`src/rtl/kronos_if_prefetch.sv`:
```
// Instruction prefetch stage: keeps up to DEPTH sequential fetches buffered ahead of ID,
// with one outstanding imem request and branch redirect that squashes an in-flight response.
module kronos_if_prefetch #(
    parameter int unsigned DEPTH     = 4,
    parameter logic [31:0] BOOT_ADDR = 32'h0
) (
    input  logic        clk,
    input  logic        rstz,
    output logic [31:0] instr_addr,
    input  logic [31:0] instr_data,
    output logic        instr_req,
    input  logic        instr_ack,
    output logic [31:0] fetch_pc,
    output logic [31:0] fetch_ir,
    output logic        pipe_out_vld,
    input  logic        pipe_out_rdy,
    input  logic [31:0] branch_target,
    input  logic        branch
);

    localparam int unsigned PW = $clog2(DEPTH);
    localparam int unsigned CW = PW + 1;
    localparam logic [CW-1:0] FULL    = CW'(DEPTH);
    localparam logic [PW-1:0] PTR_ONE = PW'(1);

    // Memory side
    logic          req_q,   req_d;
    logic [31:0]   addr_q,  addr_d;
    logic [31:0]   npc_q,   npc_d;
    logic          drop_q,  drop_d;

    // Buffer side
    logic [CW-1:0] count_q,  count_d;
    logic [PW-1:0] wr_ptr_q, wr_ptr_d;
    logic [PW-1:0] rd_ptr_q, rd_ptr_d;
    logic          vld_q,    vld_d;
    logic [31:0]   pc_buf_q [DEPTH];
    logic [31:0]   ir_buf_q [DEPTH];

    logic          resp;
    logic          push;
    logic          pop;
    logic [31:0]   tgt;
    logic [31:0]   npc_eff;
    logic          unused_tgt_lsbs;

    assign unused_tgt_lsbs = ^branch_target[1:0];

    always_comb begin
        resp    = req_q & instr_ack;
        push    = resp & ~drop_q & ~branch;
        pop     = vld_q & pipe_out_rdy;
        tgt     = {branch_target[31:2], 2'b00};
        npc_eff = branch ? tgt : npc_q;

        // A flush wins over any push/pop in the same cycle; a pop still retires the old head.
        if (branch) begin
            count_d  = '0;
            wr_ptr_d = '0;
            rd_ptr_d = '0;
        end else begin
            count_d  = count_q + CW'(push) - CW'(pop);
            wr_ptr_d = push ? wr_ptr_q + PTR_ONE : wr_ptr_q;
            rd_ptr_d = pop  ? rd_ptr_q + PTR_ONE : rd_ptr_q;
        end
        vld_d = (count_d != '0);

        // Only the single outstanding response can ever be squashed, however many branches hit.
        drop_d = (drop_q & ~resp) | (branch & req_q & ~instr_ack);

        if (req_q && !instr_ack) begin
            req_d  = 1'b1;
            addr_d = addr_q;
            npc_d  = npc_eff;
        end else if (count_d < FULL) begin
            req_d  = 1'b1;
            addr_d = npc_eff;
            npc_d  = npc_eff + 32'd4;
        end else begin
            req_d  = 1'b0;
            addr_d = addr_q;
            npc_d  = npc_eff;
        end
    end

    always_ff @(posedge clk or negedge rstz) begin
        if (!rstz) begin
            req_q    <= 1'b0;
            addr_q   <= BOOT_ADDR;
            npc_q    <= BOOT_ADDR;
            drop_q   <= 1'b0;
            count_q  <= '0;
            wr_ptr_q <= '0;
            rd_ptr_q <= '0;
            vld_q    <= 1'b0;
        end else begin
            req_q    <= req_d;
            addr_q   <= addr_d;
            npc_q    <= npc_d;
            drop_q   <= drop_d;
            count_q  <= count_d;
            wr_ptr_q <= wr_ptr_d;
            rd_ptr_q <= rd_ptr_d;
            vld_q    <= vld_d;
        end
    end

    always_ff @(posedge clk or negedge rstz) begin
        if (!rstz) begin
            for (int i = 0; i < int'(DEPTH); i++) begin
                pc_buf_q[i] <= '0;
                ir_buf_q[i] <= '0;
            end
        end else if (push) begin
            pc_buf_q[wr_ptr_q] <= addr_q;
            ir_buf_q[wr_ptr_q] <= instr_data;
        end
    end

    assign instr_req    = req_q;
    assign instr_addr   = addr_q;
    assign pipe_out_vld = vld_q;
    assign fetch_pc     = pc_buf_q[rd_ptr_q];
    assign fetch_ir     = ir_buf_q[rd_ptr_q];

endmodule
```
`config.mk`:
```
export PLATFORM = asap7
export DESIGN_NAME = kronos_if_prefetch
export DESIGN_NICKNAME = d
export VERILOG_FILES = /design/src/rtl/kronos_if_prefetch.sv
export SDC_FILE = /design/constraint.sdc
export NUM_CORES = 1
export LEC_CHECK = 0
export BUFFER_PORTS_ARGS = -buffer_cell BUFx4_ASAP7_75t_R
export CAP_MARGIN = 20
export CORE_UTILIZATION = 40
export CORNER = TC
export DETAILED_ROUTE_END_ITERATION = 16
export PLACE_DENSITY = 0.56
export SLEW_MARGIN = 30
export SYNTH_ARGS = -nofsm -noshare
export SYNTH_HDL_FRONTEND = slang
export SYNTH_SLANG_ARGS = --single-unit
```
`constraint.sdc`:
```
# times in ps, capacitances in fF
create_clock -name clk -period 690 [get_ports clk]
set_clock_uncertainty 15 [all_clocks]
set_input_delay 138 -clock clk [delete_from_list [all_inputs] [get_ports clk]]
set_output_delay 138 -clock clk [all_outputs]
set_load 1 [all_outputs]
```
Yosys cells after proc, flatten, opt, wreduce, memory -nomap -nowiden
Cells that the tools add are included. W data, S select, Z words.

Bits in registers: 330. Output and inout port bits: 98.

Add/subtract/negate cells: 5. Magnitude comparators: 4. Mux-type cells: 20. Bitwise gates (word level): 15. Reductions and logical operators: 7.

Operator list (number): $bwmux W128 (2); $mux W32 (8); $bmux W32 S2 (2); $demux W32 S2 (1); $add A32 B3 Y32 const B (1); $mux W2 (4); $and A1 B1 Y1 (7); $ge A3 B3 Y1 const B (2); $not A2 Y3 (2); $not A1 Y1 (5); $add A2 B1 Y2 const B (2); $reduce_bool A2 Y1 (2); $add A3 B1 Y3 (1); $lt A3 B1 Y1 const B (1); $lt A3 B3 Y1 const B (1); $mux W3 (1); $reduce_bool A3 Y1 (1); $sub A3 B1 Y3 (1); $logic_and A1 B1 Y1 (2); $mux W1 (2); $reduce_and A2 Y1 (1); $logic_not A1 Y1 (1); $or A1 B1 Y1 (1).

Depth between registers and ports, before layout
Gate-level depths: netlist of run 1.

Depth in word-level cells: 9. Mapped depth: 10. Depth with buffers taken out: 7.

Least setup slack after synthesis of run 1
No wires, ideal clock.

Path kind: input to register. Start point: input branch. End point: register npc_q[22]. Arrival time: 403.7 ps. Required time: 649.2 ps. Path slack: 245.5 ps. Stages: 9. Buffers on the path: 3. Path through: BUFx6f > OR4x1 > BUFx6f > OR4x1 > NAND3x1 > AND3x4 > BUFx12f > AND5x1 > XNOR2x1.

Cells in the longest elaborated chain, start to end: 8. Elaborated cells on any way between the ends: 10. Classes of those cells: add/sub: 3; order compare: 1; mux: 4; bitwise: 2.

Ends and longest elaborated chain: start: declaration (line 18) `input logic branch`; $not A1 Y1 (line 51) `push = resp & ~drop_q & ~branch;`; $and A1 B1 Y1 (line 51); $add A3 B1 Y3 (line 62) `count_d = count_q + CW'(push) - CW'(pop);`; $sub A3 B1 Y3 (line 62); $mux W3 (line 57) `if (branch) begin`; $lt A3 B3 Y1 (line 75) `end else if (count_d < FULL) begin`; $mux W32 (line 75); $mux W32 * (line 71) `if (req_q && !instr_ack) begin`; named net npc_d[22] (line 29) `logic [31:0] npc_q, npc_d;`; end signal: assignment (line 99) `npc_q <= npc_d;`; end: declaration (line 29).

The timed path passes the listed nets; every way through them passes the cells marked *. A chain may end at the register's enable or synchronous reset.

Final worst setup path of run 1
Start point: register rd_ptr_q[1]. End point: output fetch_ir[19].

Cells in the longest elaborated chain, start to end: 4.

Ends and longest elaborated chain: start: declaration (line 35) `logic [PW-1:0] rd_ptr_q, rd_ptr_d;`; start signal: assignment (line 103) `rd_ptr_q <= rd_ptr_d;`; $not A2 Y3 (not written as such) (line 124) `assign fetch_ir = ir_buf_q[rd_ptr_q];`; $bmux W32 S2 (line 124); $mux W32 (not written as such) (2 in a row) (line 124); end: declaration (line 14) `output logic [31:0] fetch_ir,`.

Every way passes these cells. The select of a mux whose other input is x is not followed.

==> results.py, run 1 <==
metrics = {
    "run_status": {
        "status": "complete, no violations",
    },
    "synthesis": {
        "synthTopCellsByArea": "DFFASRHQNx1 50%, AO21x1 10%, NAND2x1 8.7%, OA21x2 6.5%, NOR2x1 5.3%",
        "synthFlopType": "DFFASRHQNx1",
        "synth.distinct_cells": 33,
        "syn_inst": 1738,
        "synth_area_per_cell_sq_um": 0.143,
        "yosys_warnings": 1,
        "synth_top_area_share_pct": 50.5,
        "syn_area_sq_um": 248,
        "async_reset_ff_share_pct": 100,
        "ys_seq_area_share_pct": 50.5,
        "yosysTopAreaCell": "DFFASRHQNx1",
        "ys_ff_latch": 330,
        "synth_most_common_cell": "DFFASRHQNx1",
        "synth_common_cells": "330 x DFFASRHQNx1, 284 x AO21x1, 246 x NAND2x1",
    },
    "floorplan": {
        "io_pins": 167,
        "start_util_pct": 40.6,
        "die_x_um": 26.9,
        "die-area_sq_um": 723,
        "dieHeight_um": 26.9,
        "fp-row-count": 91,
        "core_sq_um": 610,
    },
    "cells_and_area": {
        "syn_to_final_growth_pct": 16.4,
        "fin_nets": 2229,
        "layout-drive-gt1-share_pct": 26.3,
        "antenna_cells": 0,
        "instances_no_fill": 2356,
    },
    "timing": {
        "drv_slew": 0,
        "rsz0062_at_grt": "false",
        "finalSetupViolations": 0,
        "finalCritPeriodShare_pct": 87.1,
        "period_minus_slack_ps": 601,
        "slew_headroom_pct": 31.8,
        "finalSetupTns_ps": 0,
        "hold_viol": 0,
        "clock.fmax_ghz": 1.66,
        "worstMarginPinSlew_ps": 218,
    },
    "detailed_routing": {
        "detail_route.vias_per_cell": 7.02,
        "drc": 0,
        "wl_um": 5340,
        "drtPass1Iterations": 4,
        "dr.first_iter.drc_count": 439,
        "vias": 16500,
        "antenna_left": 0,
        "post_drt_wl_per_cell_um": 2.26,
    },
    "clock_tree": {
        "clk_path_buf_depth": 3,
        "root_buffer": "BUFx8",
        "clock_latency_ps": 92,
        "ctsHoldBuffers": 0,
        "cts_setup_buffers": 0,
        "numCtsBuffers": 20,
        "htreeDepth": 1,
        "cts_resized": 0,
        "cts_sinks": 330,
        "path_clk_slew_ps": 16,
        "cts_tree": "done",
    },
    "min_path": {
        "hp-class": "in2async",
    },
    "critical_path": {
        "r2r_end": "instr_addr[26]",
        "crit_start": "rd_ptr_q[1]",
        "crit_buf_inv": 4,
        "crit_arrival_ps": 448,
        "endpoint": "fetch_ir[19]",
        "critPathMaxFanout": 80,
        "crit_slowest_cell": "DFFASRHQNx1",
        "end_kind": "output pin",
        "crit_top_cell": "BUFx24",
        "path_cells": "BUFx10, BUFx24, BUFx24, NAND2x1, OA211x2, AO21x1, BUFx4",
        "path_depth": 7,
        "cpLargestDelayFamily": "buffers and inverters",
        "worstRegToRegCells": 7,
        "required_ps": 537,
        "reg2reg_slack_ps": 220,
        "cpPeakStageDelay_ps": 68,
        "start_kind": "flip-flop",
        "r2r_start": "instr_req",
        "crit_type": "reg2out",
    },
    "placed_design": {
        "port_buffers": 164,
        "gp_congestion": 0.537,
        "hpwl_um": 3250,
        "place_inst": 2313,
    },
    "global_route": {
        "grt_pass1_wl_um": 8340,
        "grt_pass1_vias": 15200,
        "grt_overflow_total": 0,
        "grt_max_degree": 157,
        "gr-usage-all-layers_pct": 8.82,
    },
    "run": {
        "max_cap_viol_count": 0,
    },
    "power_and_ir_drop": {
        "power_leakage_nw": 209,
        "p_per_area_nw_per_um2": 8070,
        "worst_ir_drop_vdd_v": 0.00228,
    },
}
[worst register-to-register path: stages (launching register included)]
cell	delay [ps]
DFFASRHQNx1	70
OR4x1	75
OR4x1	56
NAND3x1	27
AND3x4	89
BUFx3	72
AND2x2	27
AO21x1	15
[cell families after synthesis]
| family | count (synthesis) | share of synthesized area (%) |
|---|---|---|
| simple gates | 546 | 19.6 |
| compound gates | 534 | 20.9 |
| buf+inv | 298 | 7.10 |
| flops | 330 | 50.5 |
| other cells | 1 | 0.0177 |
| xor+xnor | 29 | 1.92 |
[state kept, by name, indices dropped and copies added, names as in the netlist]
signal	flops
ir_buf_q	128
rd_ptr_q	2
npc_q	32
instr_req	1
count_q	3
instr_addr	32
drop_q	1
pipe_out_vld	1
pc_buf_q	128
wr_ptr_q	2
[layout make-up]
class / count / area, sq um
tie cells: 330 / 14.4
clock inverters: 2 / 0.160
inverters: 176 / 7.74
clock buffers: 34 / 8.38
fillers: 3148 / 322
well taps: 182 / 5.31
multi-input cells: 1109 / 105
repair buffers: 193 / 22.1
flip-flops and latches: 330 / 125
[placed cells by master (no fill, tap or decap), types with 9 or more instances in the layout]
cell type      n
BUFx16f       20
NAND2x1      246
OAI21x1       18
INVx1        174
AND4x1        15
DFFASRHQNx1  330
AND2x2        88
BUFx3         14
BUFx8          9
AND3x1        26
BUFx4        163
NOR2x1       149
XNOR2x2       15
AO21x1       284
OA211x2       65
TIEHIx1      330
OA21x2       157
[stage by stage]
stage | power, W | hold WS [ps] | worst slack [ps] | util [%] | cell area (sq um)
floorplan | 0.00164 | 35.8 | 245 | - | 262
global placement | 0.00188 | 38.9 | 119 | 45.4 | 277
detailed placement | 0.00188 | 37.9 | 119 | 45.4 | 277
CTS | 0.00234 | 37.4 | 142 | 46.8 | 285
global route | 0.00242 | 23.6 | 73.0 | 47.2 | 288
finish | 0.00233 | 30.8 | 88.8 | 47.2 | 288
[report_power, final]
| group | switching, W | internal, W |
|---|---|---|
| registers | 0.000149 | 0.000837 |
| clock network | 0.000201 | 0.000252 |
| logic | 0.000374 | 0.000514 |
[how the worst min path moves through the flow]
stage | from | end | slack [ps] | cells after the start
after floorplan | npc_q[0] | npc_q[0] | 36 | 1
after global placement | npc_q[0] | npc_q[0] | 39 | 1
after detailed placement | npc_q[0] | npc_q[0] | 38 | 1
after CTS | npc_q[0] | npc_q[0] | 37 | 1
after global routing | rstz | ir_buf_q[54] | 24 | 1
final | rstz | ir_buf_q[54] | 31 | 1
[routing by layer]
| metal | up-vias | GRT usage, % | routed length (um) | share of wire [%] |
|---|---|---|---|---|
| M1 | 6122 | - | - | - |
| M2 | 9569 | 22.0 | 2240 | 42 |
| M3 | 714 | 17.7 | 2570 | 48 |
| M4 | 127 | 1.76 | 392 | 7.3 |
| M5 | 0 | 1.62 | 134 | 2.5 |
| M6 | 0 | 0 | 0 | 0 |
| M7 | - | 0 | 0 | 0 |
Note: power is estimated with default switching activity, not from simulation.
==> run 2, diff against run 1 <==
==> constraint.sdc (replaced) <==
# times in ps, capacitances in fF
create_clock -name clk -period 738 [get_ports clk]
set_clock_uncertainty 15 [all_clocks]
set_input_delay 73.8 -clock clk [delete_from_list [all_inputs] [get_ports clk]]
set_output_delay 73.8 -clock clk [all_outputs]
set_load 1 [all_outputs]
==> results.py, run 2 (synthesized netlist as in run 1, its figures left out) <==
metrics = {
    "clock_tree": {
        "clock_latency_ps": 92,
        "ctsHoldBuffers": 37,
        "path_clk_slew_ps": 17,
        "htreeDepth": 1,
        "root_buffer": "BUFx8",
        "cts_resized": 0,
        "cts_setup_buffers": 0,
        "cts_sinks": 330,
        "cts_tree": "done",
        "clk_path_buf_depth": 3,
        "numCtsBuffers": 20,
    },
    "placed_design": {
        "placed_area_sq_um": 276,
        "hpwl_um": 3250,
        "port_buffers": 164,
        "gp_congestion": 0.557,
    },
    "timing": {
        "finalSetupViolations": 0,
        "slew_headroom_pct": 35.6,
        "drv_slew": 0,
        "hold_viol": 0,
        "clock.fmax_ghz": 1.90,
        "finalSetupTns_ps": 0,
        "worstMarginPinSlew_ps": 206,
        "finalCritPeriodShare_pct": 71.4,
        "period_minus_slack_ps": 527,
        "rsz0062_at_grt": "false",
    },
    "cells_and_area": {
        "n_fill_cell": 3187,
        "finish.instance_area_sq_um": 291,
        "fin_nets": 2264,
        "register_area_sq_um": 125,
        "syn_to_final_growth_pct": 17.4,
        "reg.largest.list": "ir_buf_q: 128 flops, pc_buf_q: 128 flops",
        "most-common-layout-cells": "330 x DFFASRHQNx1, 330 x TIEHIx1, 284 x AO21x1",
        "layout-drive-gt1-share_pct": 27.4,
        "antenna_cells": 0,
        "multi_input_area_sq_um": 105,
    },
    "critical_path": {
        "required_ps": 649,
        "crit_buf_inv": 4,
        "worstRegToRegCells": 6,
        "reg2reg_slack_ps": 276,
        "cpPeakStageDelay_ps": 69,
        "start_kind": "flip-flop",
        "crit_arrival_ps": 438,
        "end_kind": "output pin",
        "path_cells": "BUFx10, BUFx24, BUFx24, OA211x2, AO21x1, BUFx4",
        "r2r_end": "npc_q[25]",
        "critPathMaxFanout": 70,
        "crit_top_cell": "BUFx24",
        "crit_type": "reg2out",
        "r2r_start": "instr_req",
        "crit_slowest_cell": "DFFASRHQNx1",
        "cpLargestDelayFamily": "buffers and inverters",
    },
    "power_and_ir_drop": {
        "worst_ir_drop_vdd_v": 0.00202,
        "power_frac_clock_pct": 19.5,
        "p_total_w": 0.00217,
        "p_per_area_nw_per_um2": 7470,
        "pwr-share-seq_pct": 42.4,
        "comb_power_share_pct": 38.1,
        "power_leakage_nw": 212,
        "p_int_w": 0.00149,
        "p_switching_w": 0.000680,
        "p_sw_share_pct": 31.3,
    },
    "detailed_routing": {
        "dr.first_iter.drc_count": 359,
        "post_drt_wl_per_cell_um": 2.26,
        "vias": 16600,
        "drc": 0,
        "detail_route.vias_per_cell": 6.94,
        "wl_um": 5400,
        "antenna_left": 0,
        "drtPass1Iterations": 4,
    },
    "min_path": {
        "min-delay-start": "branch_target[3]",
        "hold_end": "npc_q[3]",
        "holdPathStages": 3,
        "hp-class": "in2reg",
    },
    "run": {
        "max_cap_viol_count": 0,
    },
    "floorplan": {
        "start_util_pct": 40.6,
        "io_pins": 167,
        "core_sq_um": 610,
        "die-area_sq_um": 723,
        "die_x_um": 26.9,
        "fp-row-count": 91,
        "dieHeight_um": 26.9,
    },
    "global_route": {
        "grt_pass1_wl_um": 8370,
        "grt_max_degree": 162,
        "grt_overflow_total": 0,
        "grt_pass1_vias": 15200,
        "gr-usage-all-layers_pct": 8.86,
    },
    "run_status": {
        "status": "complete, no violations",
    },
}
[run 2: changes by cell type in the layout (fill, tap and decap cells not counted)]
cell     change
BUFx24       -1
INVx2        +1
BUFx6f       -3
BUFx16f      +2
BUFx8        +1
INVx5        +1
BUFx2       +36
BUFx3        -2
[run 2: worst register-to-register path, delay by kind of cell, from the launching register on]
kind | cells | stage delay, ps
AND/OR/NAND/NOR | 5 | 329
flip-flops | 1 | 70
XOR/XNOR | 1 | 24
[run 2: area by class of cell]
type	count	share of cell area, %
flip-flops and latches	330	43.0
multi-input cells	1109	36.1
repair buffers	228	8.49
tie cells	330	4.96
clock buffers	32	2.82
inverters	176	2.66
well taps	182	1.82
clock inverters	4	0.115
[run 2: metrics by stage]
stage,util [%],std cells,setup slack [ps],hold WS [ps]
after global routing,47.7,2391,204,0.147
after floorplan,-,2067,358,35.8
after detailed placement,45.3,2309,212,38.0
after global placement,45.3,2309,215,37.7
final,47.7,2391,211,4.88
after CTS,47.1,2382,240,1.44
[run 2: how the worst max path moves through the flow]
stage,from,endpoint,slack (ps),cells past startpoint
floorplan,branch,npc_q[22],358,9
global placement,branch,ir_buf_q[73],215,7
detailed placement,branch,ir_buf_q[73],212,7
CTS,rd_ptr_q[0],fetch_pc[29],240,5
global route,rd_ptr_q[1],fetch_ir[31],204,6
finish,rd_ptr_q[1],fetch_ir[31],211,6
[run 2: power by group through the flow]
stage	sequential [W]	clock, W	combinational, W
finish	0.000921	0.000424	0.000829
global route	0.000933	0.000447	0.000877
CTS	0.000923	0.000433	0.000834
detailed placement	0.000934	0	0.000826
global placement	0.000933	0	0.000821
floorplan	0.000919	0	0.000611
[run 2: routing by layer]
| layer | wire length (um) | GRT usage [%] | vias to the layer above |
|---|---|---|---|
| M5 | 118 | 1.48 | 0 |
| M2 | 2300 | 22.3 | 9556 |
| M6 | 0 | 0 | 0 |
| M1 | - | - | 6191 |
| M4 | 392 | 1.81 | 120 |
| M7 | 0 | 0 | - |
| M3 | 2580 | 17.8 | 725 |
